--- config.mk ---
export PLATFORM = asap7
export DESIGN_NAME = z80_dma_master
export DESIGN_NICKNAME = d
export VERILOG_FILES = /design/src/rtl/z80_dma_master.sv
export SDC_FILE = /design/constraint.sdc
export NUM_CORES = 1
export LEC_CHECK = 0
export BUFFER_PORTS_ARGS = -buffer_cell BUFx2_ASAP7_75t_R
export CAP_MARGIN = 20
export CORE_MARGIN = 3
export CORE_UTILIZATION = 45
export CORNER = WC
export CTS_BUF_LIST = BUFx4_ASAP7_75t_R
export CTS_CLUSTER_DIAMETER = 8
export DETAILED_ROUTE_END_ITERATION = 6
export PLACE_DENSITY = 0.7
export SLEW_MARGIN = 5
export SYNTH_ARGS = -nofsm -noshare
export SYNTH_HDL_FRONTEND = slang
export SYNTH_SLANG_ARGS = --single-unit
export TNS_END_PERCENT = 5
--- constraint.sdc ---
# times in ps, capacitances in fF
create_clock -name clk -period 650 [get_ports clk]
set_clock_uncertainty 20 [all_clocks]
set_input_delay 97.5 -clock clk [delete_from_list [all_inputs] [get_ports clk]]
set_output_delay 97.5 -clock clk [all_outputs]
set_load 1 [all_outputs]
--- src/rtl/z80_dma_master.sv ---
// Z80 memory-to-memory DMA master: CPU register window, bus request handshake
// and a read/write strobe sequencer that copies LEN bytes from SRC to DST.
module z80_dma_master #(
    parameter int unsigned STB_CYCLES = 2
) (
    input  logic        clk,
    input  logic        rst,
    input  logic        dma_ena,
    input  logic        memrd,
    input  logic        memwr,
    input  logic [3:0]  cpu_addr,
    input  logic [7:0]  cpu_din,
    output logic [7:0]  cpu_dout,
    output logic        busrq_n,
    input  logic        busak_n,
    output logic        bus_oe,
    output logic [15:0] bus_addr,
    output logic        bus_mreq_n,
    output logic        bus_rd_n,
    output logic        bus_wr_n,
    input  logic [7:0]  bus_din,
    output logic [7:0]  bus_dout,
    output logic        done_pulse
);

    localparam int unsigned ADDR_W = 16;
    localparam int unsigned DATA_W = 8;
    localparam int unsigned CNT_W  = 4;
    localparam logic [CNT_W-1:0] STB_LAST = CNT_W'(STB_CYCLES - 1);

    typedef enum logic [2:0] {
        S_IDLE,
        S_REQ,
        S_RD_ADR,
        S_RD_STB,
        S_WR_ADR,
        S_WR_STB,
        S_REL
    } state_e;

    state_e              state_q, state_d;
    logic [ADDR_W-1:0]   src_q, src_d;
    logic [ADDR_W-1:0]   dst_q, dst_d;
    logic [ADDR_W-1:0]   len_q, len_d;
    logic [DATA_W-1:0]   data_q, data_d;
    logic [CNT_W-1:0]    cnt_q, cnt_d;
    logic                busy_q, busy_d;
    logic                done_q, done_d;
    logic                abort_q, abort_d;
    logic                busrq_n_q, busrq_n_d;
    logic                bus_oe_q, bus_oe_d;
    logic [ADDR_W-1:0]   bus_addr_q, bus_addr_d;
    logic                bus_mreq_n_q, bus_mreq_n_d;
    logic                bus_rd_n_q, bus_rd_n_d;
    logic                bus_wr_n_q, bus_wr_n_d;
    logic [DATA_W-1:0]   bus_dout_q, bus_dout_d;
    logic                done_pulse_q, done_pulse_d;

    logic reg_wr;
    logic ctrl_wr;
    logic start_req;
    logic abort_req;
    logic abort_pend;
    logic status_rd;
    logic go_start;
    logic zero_start;

    // CPU-side decode; counters and start are locked out while a transfer owns them
    assign reg_wr     = dma_ena && memwr && !busy_q;
    assign ctrl_wr    = dma_ena && memwr && (cpu_addr == 4'h8);
    assign start_req  = ctrl_wr && cpu_din[0] && (state_q == S_IDLE);
    assign abort_req  = ctrl_wr && cpu_din[1] && busy_q;
    assign abort_pend = abort_q || abort_req;
    assign status_rd  = dma_ena && memrd && (cpu_addr == 4'h9);

    always_comb begin
        state_d      = state_q;
        src_d        = src_q;
        dst_d        = dst_q;
        len_d        = len_q;
        data_d       = data_q;
        cnt_d        = cnt_q;
        done_d       = done_q;
        abort_d      = abort_q;
        bus_addr_d   = bus_addr_q;
        bus_dout_d   = bus_dout_q;
        go_start     = 1'b0;
        zero_start   = 1'b0;

        if (reg_wr) begin
            case (cpu_addr)
                4'h0:    src_d[7:0]  = cpu_din;
                4'h1:    src_d[15:8] = cpu_din;
                4'h2:    dst_d[7:0]  = cpu_din;
                4'h3:    dst_d[15:8] = cpu_din;
                4'h4:    len_d[7:0]  = cpu_din;
                4'h5:    len_d[15:8] = cpu_din;
                default: ;
            endcase
        end

        case (state_q)
            S_IDLE: begin
                if (start_req) begin
                    if (len_q != '0) begin
                        go_start = 1'b1;
                        state_d  = S_REQ;
                    end else begin
                        zero_start = 1'b1;
                    end
                end
            end
            S_REQ: begin
                if (abort_pend) begin
                    state_d = S_REL;
                end else if (!busak_n) begin
                    state_d = S_RD_ADR;
                end
            end
            S_RD_ADR: begin
                cnt_d   = '0;
                state_d = S_RD_STB;
            end
            S_RD_STB: begin
                if (cnt_q == STB_LAST) begin
                    data_d  = bus_din;
                    state_d = S_WR_ADR;
                end else begin
                    cnt_d = cnt_q + CNT_W'(1);
                end
            end
            S_WR_ADR: begin
                cnt_d   = '0;
                state_d = S_WR_STB;
            end
            S_WR_STB: begin
                if (cnt_q == STB_LAST) begin
                    src_d = src_q + ADDR_W'(1);
                    dst_d = dst_q + ADDR_W'(1);
                    len_d = len_q - ADDR_W'(1);
                    if ((len_q == ADDR_W'(1)) || abort_pend) begin
                        state_d = S_REL;
                    end else begin
                        state_d = S_RD_ADR;
                    end
                end else begin
                    cnt_d = cnt_q + CNT_W'(1);
                end
            end
            S_REL: begin
                state_d = S_IDLE;
            end
            default: begin
                state_d = S_IDLE;
            end
        endcase

        if ((state_d == S_IDLE) || (state_d == S_REL)) begin
            abort_d = 1'b0;
        end else if (abort_req) begin
            abort_d = 1'b1;
        end

        // done set (REL entry, REL cycle, zero-length start) overrides any clear
        if (go_start || status_rd) begin
            done_d = 1'b0;
        end
        if (zero_start || (state_d == S_REL) || (state_q == S_REL)) begin
            done_d = 1'b1;
        end

        // Bus outputs are registered from the next state so they line up with state_q
        busy_d       = state_d inside {S_REQ, S_RD_ADR, S_RD_STB, S_WR_ADR, S_WR_STB};
        busrq_n_d    = !busy_d;
        bus_oe_d     = state_d inside {S_RD_ADR, S_RD_STB, S_WR_ADR, S_WR_STB};
        bus_mreq_n_d = !(state_d inside {S_RD_STB, S_WR_STB});
        bus_rd_n_d   = (state_d != S_RD_STB);
        bus_wr_n_d   = (state_d != S_WR_STB);
        done_pulse_d = zero_start || (state_d == S_REL);
        if (state_d == S_RD_ADR) begin
            bus_addr_d = src_d;
        end
        if (state_d == S_WR_ADR) begin
            bus_addr_d = dst_d;
            bus_dout_d = data_d;
        end
    end

    always_ff @(posedge clk) begin
        if (rst) begin
            state_q      <= S_IDLE;
            src_q        <= '0;
            dst_q        <= '0;
            len_q        <= '0;
            data_q       <= '0;
            cnt_q        <= '0;
            busy_q       <= 1'b0;
            done_q       <= 1'b0;
            abort_q      <= 1'b0;
            busrq_n_q    <= 1'b1;
            bus_oe_q     <= 1'b0;
            bus_addr_q   <= '0;
            bus_mreq_n_q <= 1'b1;
            bus_rd_n_q   <= 1'b1;
            bus_wr_n_q   <= 1'b1;
            bus_dout_q   <= '0;
            done_pulse_q <= 1'b0;
        end else begin
            state_q      <= state_d;
            src_q        <= src_d;
            dst_q        <= dst_d;
            len_q        <= len_d;
            data_q       <= data_d;
            cnt_q        <= cnt_d;
            busy_q       <= busy_d;
            done_q       <= done_d;
            abort_q      <= abort_d;
            busrq_n_q    <= busrq_n_d;
            bus_oe_q     <= bus_oe_d;
            bus_addr_q   <= bus_addr_d;
            bus_mreq_n_q <= bus_mreq_n_d;
            bus_rd_n_q   <= bus_rd_n_d;
            bus_wr_n_q   <= bus_wr_n_d;
            bus_dout_q   <= bus_dout_d;
            done_pulse_q <= done_pulse_d;
        end
    end

    // Register readback shows the live counters
    always_comb begin
        cpu_dout = 8'hFF;
        case (cpu_addr)
            4'h0:    cpu_dout = src_q[7:0];
            4'h1:    cpu_dout = src_q[15:8];
            4'h2:    cpu_dout = dst_q[7:0];
            4'h3:    cpu_dout = dst_q[15:8];
            4'h4:    cpu_dout = len_q[7:0];
            4'h5:    cpu_dout = len_q[15:8];
            4'h8:    cpu_dout = 8'h00;
            4'h9:    cpu_dout = {6'b0, done_q, busy_q};
            default: cpu_dout = 8'hFF;
        endcase
    end

    assign busrq_n    = busrq_n_q;
    assign bus_oe     = bus_oe_q;
    assign bus_addr   = bus_addr_q;
    assign bus_mreq_n = bus_mreq_n_q;
    assign bus_rd_n   = bus_rd_n_q;
    assign bus_wr_n   = bus_wr_n_q;
    assign bus_dout   = bus_dout_q;
    assign done_pulse = done_pulse_q;

endmodule

==> results of run 1 <==
[power groups by stage]
stage / combinational [mW] / sequential (mW) / clock [mW]
3_5_place_dp: 0.0223 / 0.133 / 0
6_report: 0.0225 / 0.128 / 0.0673
3_3_place_gp: 0.0222 / 0.133 / 0
5_1_grt: 0.0233 / 0.127 / 0.0719
2_1_floorplan: 0.0156 / 0.133 / 0
4_1_cts: 0.0224 / 0.127 / 0.0677
[area by class of cell]
type	instances	area, um2	area share (%)
clock inverters	7	0.4811	0.5323
clock buffers	9	0.9185	1.016
flip-flops and latches	88	25.66	28.39
inverters	70	3.091	3.420
well taps	98	2.858	3.162
multi-input cells	477	51.16	56.61
repair buffers	82	6.211	6.872
[path summary, 6_finish.rpt]
path	endpoint
max reg2reg	bus_addr[13]$_SDFFE_PP0P_
min	bus_wr_n$_SDFF_PP1_
min reg2reg	bus_addr[7]$_SDFFE_PP0P_
max	bus_addr[13]$_SDFFE_PP0P_
[cell families (layout without fill, tap and decap cells)]
kind of cell | after synthesis | count (layout)
buffers and inverters | 121 | 168
flip-flops | 88 | 88
adder cells (fa/ha/maj) | 1 | 1
AND/OR/NAND/NOR | 234 | 234
AO/OA/AOI/OAI | 240 | 240
XOR/XNOR | 2 | 2
[flip-flops by register name, summed over array words and instances, names as in the netlist]
signal / cells
bus_oe: 1
bus_wr_n: 1
state_q: 3
src_q: 16
abort_q: 1
bus_mreq_n: 1
bus_addr: 16
bus_dout: 8
busy_q: 1
len_q: 16
busrq_n: 1
done_pulse: 1
bus_rd_n: 1
done_q: 1
cnt_q: 4
dst_q: 16
[stage by stage]
stage,cell area (um2),power [mW]
after floorplan,83.86,0.1483
after global placement,88.98,0.1552
after detailed placement,88.98,0.1553
after CTS,90.38,0.2176
after global routing,90.38,0.2227
final,90.38,0.2173
[cell usage in the layout (no fill, tap or decap), types with 15 or more instances in the layout]
master and count:
OA21x2 59, AO32x1 20, BUFx2 74, NOR2x1 54
NAND2x1 24, DFFHQNx1 88, OR3x1 35, AO21x1 50
AOI21x1 22, OA211x2 24, AND2x2 26, INVx1 68
AND3x1 25, AOI211x1 15
[per-layer routing]
| layer | vias to the layer above | part of all wire [%] | track usage, % |
|---|---|---|---|
| M1 | 2576 | - | - |
| M3 | 570 | 47 | 13.59 |
| M6 | 0 | 0 | 0 |
| M5 | 0 | 6.0 | 3.058 |
| M7 | - | 0 | 0 |
| M2 | 3787 | 34 | 15.11 |
| M4 | 87 | 13 | 1.952 |
==> metrics.txt, run 1 <==
filler cell count 958; Critical Path Stages 8; fin util 50.20%; GP Congestion between 0.6 and 0.7; WP data arrival 660 ps; worst vdd ir 823.7 uV; CTS Sinks 88; critical-path cell list INVx1 > OR5x1 > BUFx2 > OR3x1 > OA211x2 > AO221x1 > OA21x2 > AOI221x1; crit start category flip-flop; post-synthesis compound-gate area fraction approximately a third; port buffer count 63; largest family of logic cells by synthesized area compound AO/OA/AOI/OAI gates; adder-cell share of the synthesized area 0.1565%; Die W 19.65 um; Clock Power Share ~31%; Site Rows 49; fmax 1631 MHz; CP top delay family compound AO/OA/AOI/OAI gates; Initial Utilization a little under half; DRC viols 0; clock-pin transition on the worst setup and hold timing paths about 41 ps; PnR worst setup slack 36.77 ps; M2 wire length 774 um; P_sw 0.05888 mW; cts bufs inserted 9; Core ar. 180.0 um2; routed wl M4 286 um; Tcrit/Tclk final 94.34%; Crit Path Class reg2reg; die area 386.2 um2; M3 Wirelength 1.085 mm; share of the synthesized area in the top cell type 30.60%; drt first-iter violations 200; Post-CTS Hold Buffers 0; Req. time, crit path 697 ps; I/O Pins 64; Mapped Area 83.86 um2; Overflow after GRT 0; nets 754; setup slack, reg-to-reg 37 ps; RSZ-0062 raised after global routing no; post-synthesis simple-gate area fraction 27.09%; Chip Height roughly 20 um; combinational share of power between 10% and 20%; path depth of the worst reg2reg path 8; slowest cell on the critical path DFFHQNx1; cell with the most instances after synthesis DFFHQNx1; Cell Pwr Density 2405 nW/um2; vias 7,020; Mean Syn Cell Area 0.1223 um2; top post-synthesis cells by area DFFHQNx1, OA21x2, NOR2x1, AO21x1, BUFx2; routed length per instance 2.750 um; Syn Nets 712; Yosys cell types 38; hold slack final around 23 ps; worst slack, placed 55.98 ps; number of global-route vias before repair 6,231; Crit path buffers/inverters 2; synth warn 1; Final setup viols 0; Root Buffer BUFx4; global-route wire length before repair 3.420 mm; Routed WL 2.285 mm; Non-Filler Instances 831; worst hold path startpoint rst; global router's overall resource usage 6.942%; CP Capture Type flip-flop; synthesized instance count just under 700; share of layout cells above drive strength 1 33.56%; share of total power in sequential cells between 50% and 60%; sequential area share after synthesis 30.60%; Tightest Hold Check Type in2reg; CTS tree done; hold path depth 2; fraction of synthesized cell area in xor and xnor cells 0.3825%; Max-Cap Viols 0; cell count after placement 815; Hold Fails Final Rpt 0; status finished, final reports clean; R2R Path Start cnt_q[1]$_SDFFE_PP0P_; CTS H-tree lvls 3; TritonRoute pass-1 iters 4; FF+latch count, synth 88; final setup TNS 0 ps; Setup crit start cnt_q[1]$_SDFFE_PP0P_; worst-skew pair later-pin latency roughly 100 ps; max-slew violations 0; Post-synth ARST share 0%; Sw Ratio 27.09%; Pint 0.1572 mW; antenna cells 0; Slew HR between 20% and 30%; antenna-violating nets left 0; Avg Vias per Cell 8.448; DP HPWL 1.730 mm; measured slew at the worst slew-check pin 230.0 ps; P&R area growth vs syn 7.771%; predominant post-synthesis flop cell DFFHQNx1; post-synth top area cell DFFHQNx1; post_cts resized 0; total leakage power about 1200 nW; largest fanout on the critical path 8; largest net degree at the start of global routing 59; post-CTS setup buffer count 0; min Tclk post-route 613.2 ps; top cells by count, synth DFFHQNx1, INVx1, OA21x2; Longest Clk Path Bufs 2; Worst path max stage delay approximately 120 ps
No activity file was read; power rests on OpenSTA's default activity.
==> run 2: changes to the inputs <==
- ABC_AREA: unset -> 1
- HOLD_SLACK_MARGIN: unset -> 10.0
==> run 2 against run 1 <==
Critical path depth rose by 3; sequential power barely moved; maximum frequency rose by 8.2%; final cell count rose by 18%; sequential cell count did not move; sequential share of layout area fell by 2.7 points; utilization fell by 0.36 points; global-route usage fell by 0.63 points; largest cell class unchanged.
==> metrics.txt, run 2 <==
path depth of the worst reg2reg path 11 (was 8); share of the synthesized area in the top cell type 27.88% (was 30.60%); final setup TNS 0 ps (unchanged); filler cell count 1,062 (was 958); P&R area growth vs syn 8.397% (was 7.771%); Die W 20.30 um (was 19.65 um); sequential area share after synthesis 27.88% (was 30.60%); port buffer count 63 (unchanged); area of the multi-input gates 57.31 um2 (was 51.16 um2); Site Rows 52 (was 49); post-CTS setup buffer count 0 (unchanged); critical-path cell list INVx2 > NAND2x2 > NOR2x2 > NAND2x2 > BUFx5 > OA21x2 > OAI21x1 > OAI21x1 > NAND2x1 > AND2x2 > AOI21x1 (was INVx1 > OR5x1 > BUFx2 > OR3x1 > OA211x2 > AO221x1 > OA21x2 > AOI221x1); post-synth top area cell DFFHQNx1 (unchanged); Routed WL 2.158 mm (was 2.285 mm); Avg Vias per Cell 7.095 (was 8.448); PnR worst setup slack 83.22 ps (was 36.77 ps); Core ar. 200.2 um2 (was 180.0 um2); Tcrit/Tclk final 87.20% (was 94.34%); CTS H-tree lvls 3 (unchanged); global-route wire length before repair 3.318 mm (was 3.420 mm); global router's overall resource usage 6.314% (was 6.942%); Final setup viols 0 (unchanged); Initial Utilization 45.98% (was 46.58%); Root Buffer BUFx4 (unchanged); Slew HR 28.70% (was 28.11%); routed length per instance 2.195 um (was 2.750 um); max-slew violations 0 (unchanged); Register Area 25.66 um2 (unchanged); largest net degree at the start of global routing 52 (was 59); vias 6,974 (was 7,020); clock-pin transition on the worst setup and hold timing paths 42 ps (was 41 ps); M2 wire length 807 um (was 774 um); share of layout cells above drive strength 1 24.91% (was 33.56%); Req. time, crit path 704 ps (was 697 ps); FF+latch count, synth 88 (unchanged); CP Capture Type flip-flop (unchanged); crit start category flip-flop (unchanged); GP Congestion 0.5636 (was 0.6013); drt first-iter violations 161 (was 200); slowest cell on the critical path DFFHQNx1 (unchanged); total leakage power 1351 nW (was 1224 nW); TritonRoute pass-1 iters 4 (unchanged); Max-Cap Viols 0 (unchanged); Overflow after GRT 0 (unchanged); fmax 1764 MHz (was 1631 MHz); post_cts resized 0 (unchanged); Post-DP Area 97.70 um2 (was 88.98 um2); synthesized instance count 821 (was 686); CTS tree done (unchanged); most common cell after layout, fill and taps aside INVx1 (was DFFHQNx1); worst-skew pair later-pin latency 97 ps (was 98 ps); Mapped Area 92.03 um2 (was 83.86 um2); nets 900 (was 754); Cell Pwr Density 2239 nW/um2 (was 2405 nW/um2); hold path depth 3 (was 2); Mean Syn Cell Area 0.1121 um2 (was 0.1223 um2); number of global-route vias before repair 6,336 (was 6,231); synth warn 1 (unchanged); top cells by count, synth INVx1, NAND2x1, DFFHQNx1 (was DFFHQNx1, INVx1, OA21x2); cell with the most instances after synthesis INVx1 (was DFFHQNx1); design area 99.76 um2 (was 90.38 um2); DRC viols 0 (unchanged); WP data arrival 621 ps (was 660 ps); Syn Nets 847 (was 712); largest fanout on the critical path 51 (was 8); cts bufs inserted 9 (unchanged); Yosys cell types 34 (was 38); M3 Wirelength 1.029 mm (was 1.085 mm); routed wl M4 268 um (was 286 um); Crit Path Class reg2reg (unchanged); predominant post-synthesis flop cell DFFHQNx1 (unchanged); antenna cells 0 (unchanged); Tightest Hold Check Type in2reg (unchanged); worst slack, placed 90.86 ps (was 55.98 ps); antenna-violating nets left 0 (unchanged); DP HPWL 1.697 mm (was 1.730 mm); die area 412.1 um2 (was 386.2 um2); most frequent cells in the layout INVx1, NAND2x1, DFFHQNx1 (was DFFHQNx1, BUFx2, INVx1); I/O Pins 64 (unchanged); top post-synthesis cells by area DFFHQNx1, NAND2x1, AOI21x1, NOR2x1, INVx1 (was DFFHQNx1, OA21x2, NOR2x1, AO21x1, BUFx2); min Tclk post-route 566.8 ps (was 613.2 ps); status finished, final reports clean (unchanged); worst vdd ir 1057 uV (was 823.7 uV); measured slew at the worst slew-check pin 228.2 ps (was 230.0 ps); Chip Height 20.30 um (was 19.65 um); Worst path max stage delay 113 ps (was 119 ps); RSZ-0062 raised after global routing no (unchanged); CTS Sinks 88 (unchanged); Post-synth ARST share 0% (unchanged); Longest Clk Path Bufs 2 (unchanged); Hold Fails Final Rpt 0 (unchanged); Total Power Consumption 0.2233 mW (was 0.2173 mW)
-- run 2: timing repair --
item / 4_1_cts / 5_1_grt
endpoints found under the hold margin: 8 / 0
hold buffers: 8 / 0
setup endpoints to repair: 0 / 0
-- run 2: cell type report --
cell class	count	share of cell area, %
clock buffers	10	1.023
multi-input cells	560	57.45
repair buffers	83	6.402
inverters	132	5.905
well taps	104	3.040
clock inverters	6	0.4531
flip-flops and latches	88	25.72
-- run 2: path summary, 6_finish.rpt --
path	start	endpoint	slack [ps]
setup / recovery	state_q[2]$_SDFF_PP0_	bus_addr[10]$_SDFFE_PP0P_	83
hold reg to reg	bus_addr[13]$_SDFFE_PP0P_	bus_addr[13]$_SDFFE_PP0P_	79
hold / removal	cpu_din[0]	dst_q[0]$_SDFF_PP0_	28
setup reg to reg	state_q[2]$_SDFF_PP0_	bus_addr[10]$_SDFFE_PP0P_	83
-- run 2: layer usage --
metal / vias up / track usage, % / part of all wire, %
M3: 402 / 12.62 / 48
M1: 2786 / - / -
M6: 0 / 0 / 0
M7: - / 0 / 0
M4: 49 / 3.147 / 12
M5: 0 / 1.283 / 2.5
M2: 3737 / 13.55 / 37
-- run 2: stage by stage --
stage	hold WS [ps]	utilization (%)	std cells
final	28.13	49.84	983
after global routing	27.78	49.84	983
after CTS	25.84	49.84	983
after detailed placement	79.77	48.81	959
after global placement	79.15	48.81	959
after floorplan	77.95	-	821
-- run 2: cell families after synthesis --
group	count (synthesis)	synth area share (%)
AOI/OAI and AO/OA	262	31.46
adders and majority gates	1	0.1426
buffers and inverters	173	9.838
DFF	88	27.88
and+or+nand+nor	291	29.63
xor gates and xnor gates	6	1.046
-- run 2: where the power goes --
group	leakage [nW]	internal, mW	switching, mW	total [mW]
sequential	224	0.127	0.000981	0.128
combinational	1100	0.0101	0.0154	0.0266
clock	23.2	0.0247	0.0443	0.0690
total	1350	0.161	0.0606	0.223
-- run 2: critical path, delay by kind of cell, from the launching register on --
family | cells | cell delay [ps]
and+or+nand+nor | 5 | 153
buffers and inverters | 2 | 128
AOI/OAI and AO/OA | 4 | 117
DFF | 1 | 113
